## src/rtl/scsi_reg_cycle_pkg.sv

```systemverilog
// Shared types and constants for the WD33C93 register-access sequencer.
package scsi_reg_cycle_pkg;

    localparam int unsigned ADDR_W = 5;
    localparam int unsigned DATA_W = 8;
    localparam int unsigned CNT_W  = 3;

    localparam logic [2:0] WD_WIN_DEF  = 3'b100;
    localparam logic [6:0] WD_SASR_OFS = 7'h40;
    localparam logic [6:0] WD_DATA_OFS = 7'h48;

    localparam int unsigned DEF_SETUP_CYC    = 1;
    localparam int unsigned DEF_STROBE_CYC   = 4;
    localparam int unsigned DEF_HOLD_CYC     = 1;
    localparam int unsigned DEF_RECOVERY_CYC = 2;

    typedef enum logic [2:0] {
        ST_IDLE    = 3'd0,
        ST_SETUP   = 3'd1,
        ST_STROBE  = 3'd2,
        ST_HOLD    = 3'd3,
        ST_TERM    = 3'd4,
        ST_RECOVER = 3'd5
    } state_e;

    // Counter load value for a phase lasting cyc clocks (counter expires at zero).
    function automatic logic [CNT_W-1:0] cyc_load(input int unsigned cyc);
        return (cyc == 0) ? '0 : CNT_W'(cyc - 1);
    endfunction

endpackage

```

## src/rtl/scsi_reg_cycle_if.sv

```systemverilog
// Host/chip-side signal bundle of the WD33C93 register sequencer.
interface scsi_reg_cycle_if;
    import scsi_reg_cycle_pkg::*;

    logic              AS_;
    logic              DMAC_;
    logic              R_W;
    logic [ADDR_W-1:0] ADDR;
    logic [DATA_W-1:0] SCSI_DIN;
    logic              WDREGREQ;
    logic              WD_DSK_;
    logic              SCSI_CS_;
    logic              SCSI_RE_;
    logic              SCSI_WE_;
    logic              SCSI_A0;
    logic [DATA_W-1:0] RDATA;

    modport master (
        output AS_, DMAC_, R_W, ADDR, SCSI_DIN,
        input  WDREGREQ, WD_DSK_, SCSI_CS_, SCSI_RE_, SCSI_WE_, SCSI_A0, RDATA
    );

    modport slave (
        input  AS_, DMAC_, R_W, ADDR, SCSI_DIN,
        output WDREGREQ, WD_DSK_, SCSI_CS_, SCSI_RE_, SCSI_WE_, SCSI_A0, RDATA
    );

endinterface

```

## src/rtl/scsi_reg_timer.sv

```systemverilog
// Loadable down-counter shared by all timed phases; zero_c flags expiry.
module scsi_reg_timer
    import scsi_reg_cycle_pkg::*;
(
    input  logic             CLK,
    input  logic             RESET_,
    input  logic             load,
    input  logic [CNT_W-1:0] load_val,
    output logic             zero_c
);

    logic [CNT_W-1:0] cnt_q;

    always_ff @(posedge CLK) begin
        if (!RESET_) begin
            cnt_q <= '0;
        end else if (load) begin
            cnt_q <= load_val;
        end else if (cnt_q != '0) begin
            cnt_q <= cnt_q - CNT_W'(1);
        end
    end

    assign zero_c = (cnt_q == '0);

endmodule

```

## src/rtl/scsi_reg_cycle.sv

```systemverilog
// WD33C93 register-access sequencer: decode, CS_/RE_/WE_ timing, read capture,
// own cycle termination and inter-access recovery.
module scsi_reg_cycle
    import scsi_reg_cycle_pkg::*;
#(
    parameter logic [2:0]  WD_WIN       = WD_WIN_DEF,
    parameter int unsigned SETUP_CYC    = DEF_SETUP_CYC,
    parameter int unsigned STROBE_CYC   = DEF_STROBE_CYC,
    parameter int unsigned HOLD_CYC     = DEF_HOLD_CYC,
    parameter int unsigned RECOVERY_CYC = DEF_RECOVERY_CYC
) (
    input  logic             CLK,
    input  logic             RESET_,
    scsi_reg_cycle_if.slave  bus
);

    localparam logic [CNT_W-1:0] SETUP_LD   = cyc_load(SETUP_CYC);
    localparam logic [CNT_W-1:0] STROBE_LD  = cyc_load(STROBE_CYC);
    localparam logic [CNT_W-1:0] HOLD_LD    = cyc_load(HOLD_CYC);
    localparam logic [CNT_W-1:0] RECOVER_LD = cyc_load(RECOVERY_CYC);

    state_e            state_q, state_d;
    logic              wdregreq_q, wdregreq_d;
    logic              dsk_n_q, dsk_n_d;
    logic              cs_n_q, cs_n_d;
    logic              re_n_q, re_n_d;
    logic              we_n_q, we_n_d;
    logic              a0_q, a0_d;
    logic              rw_q, rw_d;
    logic [DATA_W-1:0] rdata_q, rdata_d;

    logic              hit_c;
    logic              tmr_load;
    logic [CNT_W-1:0]  tmr_val;
    logic              tmr_zero_c;
    logic              to_recover;
    logic              unused_addr_c;

    // ADDR holds host address bits [6:2]; [4:2] is the window, [1] is A3 -> A0.
    assign hit_c         = ~bus.AS_ & ~bus.DMAC_ & (bus.ADDR[4:2] == WD_WIN);
    assign unused_addr_c = bus.ADDR[0];

    scsi_reg_timer u_timer (
        .CLK      (CLK),
        .RESET_   (RESET_),
        .load     (tmr_load),
        .load_val (tmr_val),
        .zero_c   (tmr_zero_c)
    );

    always_ff @(posedge CLK) begin
        if (!RESET_) begin
            state_q    <= ST_IDLE;
            wdregreq_q <= 1'b0;
            dsk_n_q    <= 1'b1;
            cs_n_q     <= 1'b1;
            re_n_q     <= 1'b1;
            we_n_q     <= 1'b1;
            a0_q       <= 1'b0;
            rw_q       <= 1'b0;
            rdata_q    <= '0;
        end else begin
            state_q    <= state_d;
            wdregreq_q <= wdregreq_d;
            dsk_n_q    <= dsk_n_d;
            cs_n_q     <= cs_n_d;
            re_n_q     <= re_n_d;
            we_n_q     <= we_n_d;
            a0_q       <= a0_d;
            rw_q       <= rw_d;
            rdata_q    <= rdata_d;
        end
    end

    always_comb begin
        state_d    = state_q;
        wdregreq_d = wdregreq_q;
        dsk_n_d    = dsk_n_q;
        cs_n_d     = cs_n_q;
        re_n_d     = re_n_q;
        we_n_d     = we_n_q;
        a0_d       = a0_q;
        rw_d       = rw_q;
        rdata_d    = rdata_q;
        tmr_load   = 1'b0;
        tmr_val    = '0;
        to_recover = 1'b0;

        unique case (state_q)
            ST_IDLE: begin
                wdregreq_d = hit_c;
                if (hit_c) begin
                    state_d  = ST_SETUP;
                    cs_n_d   = 1'b0;
                    a0_d     = bus.ADDR[1];
                    rw_d     = bus.R_W;
                    tmr_load = 1'b1;
                    tmr_val  = SETUP_LD;
                end
            end
            ST_SETUP, ST_STROBE, ST_HOLD: begin
                // Host abandoning the cycle overrides any phase completion.
                if (bus.AS_) begin
                    cs_n_d     = 1'b1;
                    re_n_d     = 1'b1;
                    we_n_d     = 1'b1;
                    wdregreq_d = 1'b0;
                    to_recover = 1'b1;
                end else if (tmr_zero_c) begin
                    if (state_q == ST_SETUP) begin
                        state_d  = ST_STROBE;
                        re_n_d   = ~rw_q;
                        we_n_d   = rw_q;
                        tmr_load = 1'b1;
                        tmr_val  = STROBE_LD;
                    end else if (state_q == ST_STROBE && HOLD_CYC != 0) begin
                        state_d  = ST_HOLD;
                        re_n_d   = 1'b1;
                        we_n_d   = 1'b1;
                        tmr_load = 1'b1;
                        tmr_val  = HOLD_LD;
                        if (rw_q) begin
                            rdata_d = bus.SCSI_DIN;
                        end
                    end else begin
                        state_d = ST_TERM;
                        re_n_d  = 1'b1;
                        we_n_d  = 1'b1;
                        cs_n_d  = 1'b1;
                        dsk_n_d = 1'b0;
                        if (state_q == ST_STROBE && rw_q) begin
                            rdata_d = bus.SCSI_DIN;
                        end
                    end
                end
            end
            ST_TERM: begin
                if (bus.AS_) begin
                    dsk_n_d    = 1'b1;
                    wdregreq_d = 1'b0;
                    to_recover = 1'b1;
                end
            end
            ST_RECOVER: begin
                // Claim a new hit early so the terminator never responds to it.
                wdregreq_d = hit_c;
                if (tmr_zero_c) begin
                    state_d = ST_IDLE;
                end
            end
            default: begin
                state_d = ST_IDLE;
            end
        endcase

        if (to_recover) begin
            if (RECOVERY_CYC == 0) begin
                state_d = ST_IDLE;
            end else begin
                state_d  = ST_RECOVER;
                tmr_load = 1'b1;
                tmr_val  = RECOVER_LD;
            end
        end
    end

    assign bus.WDREGREQ = wdregreq_q;
    assign bus.WD_DSK_  = dsk_n_q;
    assign bus.SCSI_CS_ = cs_n_q;
    assign bus.SCSI_RE_ = re_n_q;
    assign bus.SCSI_WE_ = we_n_q;
    assign bus.SCSI_A0  = a0_q;
    assign bus.RDATA    = rdata_q;

endmodule

```

## src/flat_wrapper.sv

```systemverilog
// flat-port wrapper written by rule: the top's interface ports become plain ports
module scsi_reg_cycle_flat import scsi_reg_cycle_pkg::*;
#(
    parameter logic [2:0]  WD_WIN       = WD_WIN_DEF,
    parameter int unsigned SETUP_CYC    = DEF_SETUP_CYC,
    parameter int unsigned STROBE_CYC   = DEF_STROBE_CYC,
    parameter int unsigned HOLD_CYC     = DEF_HOLD_CYC,
    parameter int unsigned RECOVERY_CYC = DEF_RECOVERY_CYC
)
  (CLK, RESET_, bus_AS_, bus_DMAC_, bus_R_W, bus_ADDR, bus_SCSI_DIN, bus_WDREGREQ, bus_WD_DSK_, bus_SCSI_CS_, bus_SCSI_RE_, bus_SCSI_WE_, bus_SCSI_A0, bus_RDATA);
  scsi_reg_cycle_if bus_i ();
  input  logic CLK;
  input  logic RESET_;
  input wire logic [$bits(bus_i.AS_)-1:0] bus_AS_;
  input wire logic [$bits(bus_i.DMAC_)-1:0] bus_DMAC_;
  input wire logic [$bits(bus_i.R_W)-1:0] bus_R_W;
  input wire logic [$bits(bus_i.ADDR)-1:0] bus_ADDR;
  input wire logic [$bits(bus_i.SCSI_DIN)-1:0] bus_SCSI_DIN;
  output wire logic [$bits(bus_i.WDREGREQ)-1:0] bus_WDREGREQ;
  output wire logic [$bits(bus_i.WD_DSK_)-1:0] bus_WD_DSK_;
  output wire logic [$bits(bus_i.SCSI_CS_)-1:0] bus_SCSI_CS_;
  output wire logic [$bits(bus_i.SCSI_RE_)-1:0] bus_SCSI_RE_;
  output wire logic [$bits(bus_i.SCSI_WE_)-1:0] bus_SCSI_WE_;
  output wire logic [$bits(bus_i.SCSI_A0)-1:0] bus_SCSI_A0;
  output wire logic [$bits(bus_i.RDATA)-1:0] bus_RDATA;
  assign bus_i.AS_ = bus_AS_;
  assign bus_i.DMAC_ = bus_DMAC_;
  assign bus_i.R_W = bus_R_W;
  assign bus_i.ADDR = bus_ADDR;
  assign bus_i.SCSI_DIN = bus_SCSI_DIN;
  assign bus_WDREGREQ = bus_i.WDREGREQ;
  assign bus_WD_DSK_ = bus_i.WD_DSK_;
  assign bus_SCSI_CS_ = bus_i.SCSI_CS_;
  assign bus_SCSI_RE_ = bus_i.SCSI_RE_;
  assign bus_SCSI_WE_ = bus_i.SCSI_WE_;
  assign bus_SCSI_A0 = bus_i.SCSI_A0;
  assign bus_RDATA = bus_i.RDATA;
  scsi_reg_cycle #(.WD_WIN(WD_WIN), .SETUP_CYC(SETUP_CYC), .STROBE_CYC(STROBE_CYC), .HOLD_CYC(HOLD_CYC), .RECOVERY_CYC(RECOVERY_CYC)) u_core (.CLK(CLK), .RESET_(RESET_), .bus(bus_i));
endmodule
```

## config.mk

```make
export PLATFORM = asap7
export DESIGN_NAME = scsi_reg_cycle_flat
export DESIGN_NICKNAME = d
export VERILOG_FILES = /design/src/rtl/scsi_reg_cycle_pkg.sv /design/src/rtl/scsi_reg_cycle_if.sv /design/src/rtl/scsi_reg_timer.sv /design/src/rtl/scsi_reg_cycle.sv /design/src/flat_wrapper.sv
export SDC_FILE = /design/constraint.sdc
export NUM_CORES = 1
export LEC_CHECK = 0
export ABC_AREA = 1
export BUFFER_PORTS_ARGS = -buffer_cell BUFx2_ASAP7_75t_R
export CORE_UTILIZATION = 50
export CORNER = WC
export CTS_BUF_LIST = BUFx4_ASAP7_75t_R
export DETAILED_ROUTE_END_ITERATION = 8
export PLACE_DENSITY_LB_ADDON = 0.12
export SLEW_MARGIN = 10
export SYNTH_ARGS = -nofsm -noshare
export SYNTH_HDL_FRONTEND = slang
export SYNTH_SLANG_ARGS = --single-unit
```

## constraint.sdc

```tcl
# times in ps, capacitances in fF
create_clock -name CLK -period 1096 [get_ports CLK]
set_clock_uncertainty 5 [all_clocks]
set_input_delay 109.6 -clock CLK [delete_from_list [all_inputs] [get_ports CLK]]
set_output_delay 109.6 -clock CLK [all_outputs]
set_load 10 [all_outputs]
```

==> results of run 1 <==
## worst max path at each step
stage,depth (start not counted),slack (ps),end
final,7,676,u_core.u_timer.cnt_q[0]
after global routing,7,657,u_core.u_timer.cnt_q[0]
after CTS,7,674,u_core.u_timer.cnt_q[0]
after detailed placement,7,675,u_core.u_timer.cnt_q[0]
after global placement,6,685,u_core.u_timer.cnt_q[2]
after floorplan,6,720,u_core.u_timer.cnt_q[2]
## state kept, by name (all words and copies together) (netlist names)
name,cells
u_core.bus.RDATA,8
u_core.state_q,3
u_core.u_timer.cnt_q,3
u_core.bus.SCSI_A0,1
u_core.bus.SCSI_CS_,1
u_core.bus.SCSI_RE_,1
u_core.bus.SCSI_WE_,1
u_core.bus.WDREGREQ,1
u_core.bus.WD_DSK_,1
u_core.rw_q,1
## synthesized netlist by cell type (all sizes together), types with 2 or more instances
cell type	count
AND2	4
AND3	3
AO21	4
AOI21	18
BUF	8
DFFHQN	21
INV	33
NAND2	19
NAND3	10
NOR2	11
OA21	3
OA211	2
OAI21	16
OR3	3
## layer usage
metal	wire length, um	global-route usage [%]
M5	23	3.59
M3	155	12.3
M7	0	0
M4	14	1.28
M6	0	0
M2	113	12.0
## layout by cell type, fill, tap and decap left out, drive strengths merged
cell type | netlist | final
OR3 | 3 | 3
DFFHQN | 21 | 21
XNOR2 | 1 | 1
AO21 | 4 | 4
INV | 33 | 33
AND2 | 4 | 4
OAI21 | 16 | 16
AND3 | 3 | 3
NAND2 | 19 | 19
BUF | 8 | 34
OA211 | 2 | 2
AOI211 | 1 | 1
NOR2 | 11 | 11
OA21 | 3 | 3
AOI21 | 18 | 18
NOR3 | 1 | 1
NAND3 | 10 | 10
## cell families (layout without fill, tap and decap cells)
group / count (synthesis) / in the layout / share of synthesized area [%]
AO/OA/AOI/OAI: 44 / 44 / 25.4
XOR/XNOR: 1 / 1 / 0.809
buffers and inverters: 41 / 67 / 13.1
flip-flops: 21 / 21 / 30.9
AND/OR/NAND/NOR: 51 / 51 / 29.8
## layout make-up
type                    instances  area share [%]
inverters                      33            6.80
flip-flops and latches         21            27.0
clock buffers                   4            1.80
repair buffers                 30            9.63
well taps                      46            5.91
multi-input cells              96            48.9
## power by group
group | internal (mW) | switching (mW)
Clock | 0.00514 | 0.00541
Combinational | 0.0136 | 0.0241
Sequential | 0.0227 | 0.00327
## worst reg2reg max path, stage by stage (launching register included)
cell	delay, ps
DFFHQNx1	145
INVx5	33
AOI21x1	49
OAI21x1	61
NAND2x1	41
NOR2x1	33
AOI21x1	30
NOR2x2	22
==> flow_metrics.tcl, run 1 <==
set metrics [dict create \
    outcome "completed" \
    endpoint_kind "flip-flop" \
    dpl_cell_area_um2 22.3 \
    slew-limit-headroom_pct 52.0 \
    rr_startpoint "u_core.state_q[2]" \
    finalNetCount 203 \
    finalCritPeriodShare_pct 38.3 \
    dp_hpwl_um 255 \
    min_to "u_core.bus.RDATA[7]" \
    fin_total_pwr_mw 0.0745 \
    boundaryPins 32 \
    syn_area_um2 19.8 \
    min_path_cells 3 \
    design_area_um2 22.7 \
    dieHeight_um 8.30 \
    critical_path_class "reg -> reg" \
    finalWirelength_um 305 \
    cts_max_level 1 \
    cts_buffers 3 \
    synth_seq_area_share_pct 30.9 \
    cts_max_path_buffers 2 \
    crit_required_ps 1166 \
    period_minus_slack_ps 420 \
    syn_avg_cell_area_um2 0.126 \
    vias 1265 \
    finalMaxSlewViolations 0 \
    drtIter0Drc 21 \
    antennaDiodeCount 0 \
    cts_tree "done" \
    async_reset_ff_share_pct 0 \
    grt_start_max_net_pins 17 \
    dr.pass1.iters 2 \
    maxCapViolCount 0 \
    hold_path.class "in -> reg" \
    setup_ws_ps 676 \
    grt_pass1_wl_um 523 \
    multiInputGateArea_um2 11.1 \
    overflow 0 \
    core_area_um2 38.9 \
    antenna_left 0 \
    path_delay_family "flip-flops" \
    cp_slowest_cell "DFFHQNx1" \
    critPathMaxFanout 7 \
    hold_viol_final 0 \
    final-seq-area_um2 6.12 \
    setup_viol 0 \
    r2r_cells 7 \
    critPathLaunch "u_core.state_q[2]" \
    dpl_worst_slack_ps 675 \
    final_layout_size_suffix_gt1_share_pct 32.1 \
    cpPeakStageDelay_ps 145 \
    ctsHoldBuffers 0 \
    instances_no_fill 230 \
    setup-tns-final_ps 0 \
    routed_via_density 5.50 \
    fmax_mhz 2380 \
    min-delay-start "bus_SCSI_DIN[7]" \
    dieArea_um2 68.8 \
    pwr_density_cell_mw_per_mm2 3280 \
    dominantRegCellSynth "DFFHQNx1" \
    dp_cells 226 \
    route.detailed.drc 0 \
    startpoint_type "flip-flop" \
    synth_cell_types 27 \
    grt.total_usage_pct 5.95 \
    cts.clk_slew.worst_paths_ps 35 \
    yosysWarnings 1 \
    port_buffers 30 \
    rsz0062_at_grt "false" \
    gp_congestion 0.468 \
    n_fill_cell 226 \
    synthTopCellsByArea "DFFHQNx1 31%, AOI21x1 11%, OAI21x1 9.4%" \
    synth.ff_latch_count 21 \
    die_x_um 8.30 \
    cts-resized-gates 0 \
    rows 23 \
    finalHoldWorstSlack_ps 59.9 \
    start_util_pct 51.0 \
    p_leak_nw 275 \
    worst-path-buf-inv 1 \
    vdd_ir_drop_max_uv 1170 \
    clock_latency_ps 75 \
    syn-num-nets 176 \
    wl_per_cell_um 1.33 \
    cp_cell_sequence "INVx5, AOI21x1, OAI21x1, NAND2x1, NOR2x1, AOI21x1, NOR2x2" \
    arrival_ps 490 \
    grt_pass1_vias 1268 \
    crit_top_cell "AOI21x1" \
    yosysTopAreaCell "DFFHQNx1" \
    clock_sinks 21 \
    syn_inst 158 \
    r2r-end "u_core.u_timer.cnt_q[0]" \
    post-route-util_pct 58.4 \
    root_buffer "BUFx4" \
    worst_pin_slew_ps 153 \
    ff2ff_setup_slack_ps 676 \
    netlist.area_leader.share_pct 30.9 \
    area_growth_syn_to_layout_pct 14.6 \
    cts_setup_buffers 0 \
]
No activity file was read; power rests on OpenSTA's default activity.
==> run 2: changes to the inputs <==
--- a/config.mk
+++ b/config.mk
@@ -5,7 +5,7 @@
 export SDC_FILE = /design/constraint.sdc
 export NUM_CORES = 1
 export LEC_CHECK = 0
-export ABC_AREA = 1
+export ABC_AREA = 0
 export BUFFER_PORTS_ARGS = -buffer_cell BUFx2_ASAP7_75t_R
 export CORE_UTILIZATION = 50
 export CORNER = WC
==> constraint.sdc (replaced) <==
# times in ps, capacitances in fF
create_clock -name CLK -period 390 [get_ports CLK]
set_clock_uncertainty 5 [all_clocks]
set_input_delay 39 -clock CLK [delete_from_list [all_inputs] [get_ports CLK]]
set_output_delay 39 -clock CLK [all_outputs]
set_load 10 [all_outputs]
==> run 2 against run 1 <==
Cell area is 5.8% lower. Area after synthesis is 6.2% lower. Routed wire length is 0.98% higher. Core utilization is 1.2 points higher. First-iteration DRC count is 33% lower. Sequential power grew to 2.6 times the previous value. Fmax is 13% higher. Critical endpoint is now u_core.bus.SCSI_CS_.
==> flow_metrics.tcl, run 2 <==
set metrics [dict create \
    setup_viol 0 \
    area_growth_syn_to_layout_pct 15.0 \
    drtIter0Drc 14 \
    grt_pass1_vias 1279 \
    path_delay_family "simple AND/OR/NAND/NOR gates" \
    yosysTopAreaCell "DFFHQNx1" \
    cts.clk_slew.worst_paths_ps 36 \
    syn_inst 151 \
    wl_per_cell_um 1.39 \
    route.detailed.drc 0 \
    m3WireLength_um 146 \
    endpoint_kind "flip-flop" \
    dominantRegCellSynth "DFFHQNx1" \
    core_area_um2 35.9 \
    post-route-util_pct 59.6 \
    dieArea_um2 65.6 \
    boundaryPins 32 \
    hold_viol_final 0 \
    finalWirelength_um 308 \
    synth_seq_area_share_pct 32.9 \
    switching_share_pct 39.3 \
    fin_total_pwr_mw 0.194 \
    cp_cell_sequence "BUFx2, AND5x2, AOI22x1, OR5x1, OA21x2" \
    dr.pass1.iters 2 \
    largest_reg_flops 8 \
    finalCritPeriodShare_pct 94.9 \
    cts-resized-gates 0 \
    wl_m2_um 123 \
    finalNetCount 196 \
    rows 22 \
    overflow 0 \
    grt.total_usage_pct 6.02 \
    synthTopCellsByCount "23 x INVx1, 21 x DFFHQNx1, 16 x NAND2x1" \
    clock_sinks 21 \
    gp_congestion 0.504 \
    intPower_mw 0.117 \
    dp_hpwl_um 246 \
    comb_power_share_pct 51.7 \
    netlist.area_leader.share_pct 32.9 \
    yosysWarnings 1 \
    p_leak_nw 276 \
    dpl_cell_area_um2 21.0 \
    p_seq_share_pct 34.4 \
    start_util_pct 51.8 \
    cp_slowest_cell "DFFHQNx1" \
    vdd_ir_drop_max_uv 2150 \
    crit_required_ps 459 \
    p_switching_mw 0.0763 \
    cts_tree "done" \
    cts_setup_buffers 0 \
    finalMaxSlewViolations 0 \
    layout_commonest_cell "BUFx2" \
    clkPwrFrac_pct 13.9 \
    slew-limit-headroom_pct 63.7 \
    critPathMaxFanout 6 \
    wl_m4_um 23 \
    dieHeight_um 8.10 \
    syn_avg_cell_area_um2 0.123 \
    port_buffers 30 \
    design_area_um2 21.4 \
    final_cell_mix "38 x BUFx2, 23 x INVx1, 21 x DFFHQNx1" \
    cpPeakStageDelay_ps 106 \
    synthTopCellsByArea "DFFHQNx1 33%, NAND2x1 7.5%, OA211x2 7.5%" \
    cts_max_path_buffers 2 \
    outcome "completed" \
    cts_max_level 1 \
    root_buffer "BUFx4" \
    async_reset_ff_share_pct 0 \
    maxCapViolCount 0 \
    final_layout_size_suffix_gt1_share_pct 41.2 \
    antenna_left 0 \
    pwr_density_cell_mw_per_mm2 9060 \
    rsz0062_at_grt "false" \
    yosysMostFrequentCell "INVx1" \
    die_x_um 8.10 \
    grt_start_max_net_pins 22 \
    syn-num-nets 169 \
    arrival_ps 439 \
    ctsHoldBuffers 0 \
    clock_latency_ps 75 \
    routed_via_density 6.04 \
    worst-path-buf-inv 1 \
    antennaDiodeCount 0 \
    synth.ff_latch_count 21 \
    syn_area_um2 18.6 \
    critical_path_class "reg -> reg" \
    hold_path.class "in -> reg" \
    worst_pin_slew_ps 116 \
    vias 1334 \
    period_minus_slack_ps 370 \
    synth_cell_types 31 \
    startpoint_type "flip-flop" \
    cts_buffers 3 \
    grt_pass1_wl_um 518 \
    fmax_mhz 2700 \
]
run 2: changes by cell type in the layout (fill, tap and decap cells not counted), moves of 6 or more:
cell	change
AND3x1	+7
AO21x1	+7
AOI21x1	-16
BUFx2	+8
INVx1	-6
NAND3x1	-7
OA211x2	+10
OAI21x1	-10
run 2: power by group through the flow:
stage          combinational [mW]  sequential (mW)  clock (mW)
2_1_floorplan              0.0867           0.0665           0
3_3_place_gp               0.0989           0.0687           0
3_5_place_dp                0.100           0.0688           0
4_1_cts                     0.100           0.0666      0.0279
5_1_grt                     0.105           0.0670      0.0294
6_report                    0.100           0.0666      0.0270
run 2: path summary, 6_finish.rpt:
| kind | from | to | slack, ps | cells past startpoint |
|---|---|---|---|---|
| worst max-delay path | u_core.state_q[1] | u_core.bus.SCSI_CS_ | 20 | 5 |
| worst min-delay path | bus_SCSI_DIN[4] | u_core.bus.RDATA[4] | 5 | 2 |
| worst max register to register | u_core.state_q[1] | u_core.bus.SCSI_CS_ | 20 | 5 |
| worst min register to register | u_core.bus.WD_DSK_ | u_core.bus.WD_DSK_ | 77 | 1 |
run 2: layer usage:
metal  track usage (%)  up-vias  part of all wire, %
M4                2.12       19                  7.5
M6                   0        0                    0
M3                12.2       69                   47
M7                   0        -                    0
M2                12.8      693                   40
M5                2.36        0                  4.9
M1                   -      553                    -
run 2: area by class of cell:
| type | instances | area [um2] |
|---|---|---|
| timing repair buffer | 39 | 2.92 |
| multi-input combinational | 89 | 9.62 |
| fill | 212 | 14.5 |
| inverter | 24 | 1.09 |
| sequential | 21 | 6.12 |
| tap | 44 | 1.28 |
| clock inverter | 1 | 0.0583 |
| clock buffer | 3 | 0.306 |
run 2: kinds of logic after synthesis:
| kind of cell | Yosys count | synth area share (%) |
|---|---|---|
| AO/OA/AOI/OAI | 38 | 23.3 |
| buffers and inverters | 41 | 15.4 |
| AND/OR/NAND/NOR | 50 | 27.6 |
| XOR/XNOR | 1 | 0.862 |
| flip-flops | 21 | 32.9 |
run 2: metrics by stage:
| step | TNS, ps | std cells | hold WS, ps | worst slack [ps] |
|---|---|---|---|---|
| 3_3_place_gp | 0 | 217 | 77.3 | 24.7 |
| 2_1_floorplan | -5.28 | 151 | 63.2 | -2.64 |
| 6_report | 0 | 221 | 4.61 | 20.0 |
| 4_1_cts | 0 | 221 | 3.27 | 19.6 |
| 3_5_place_dp | 0 | 217 | 77.7 | 23.6 |
| 5_1_grt | 0 | 221 | 0.956 | 10.5 |
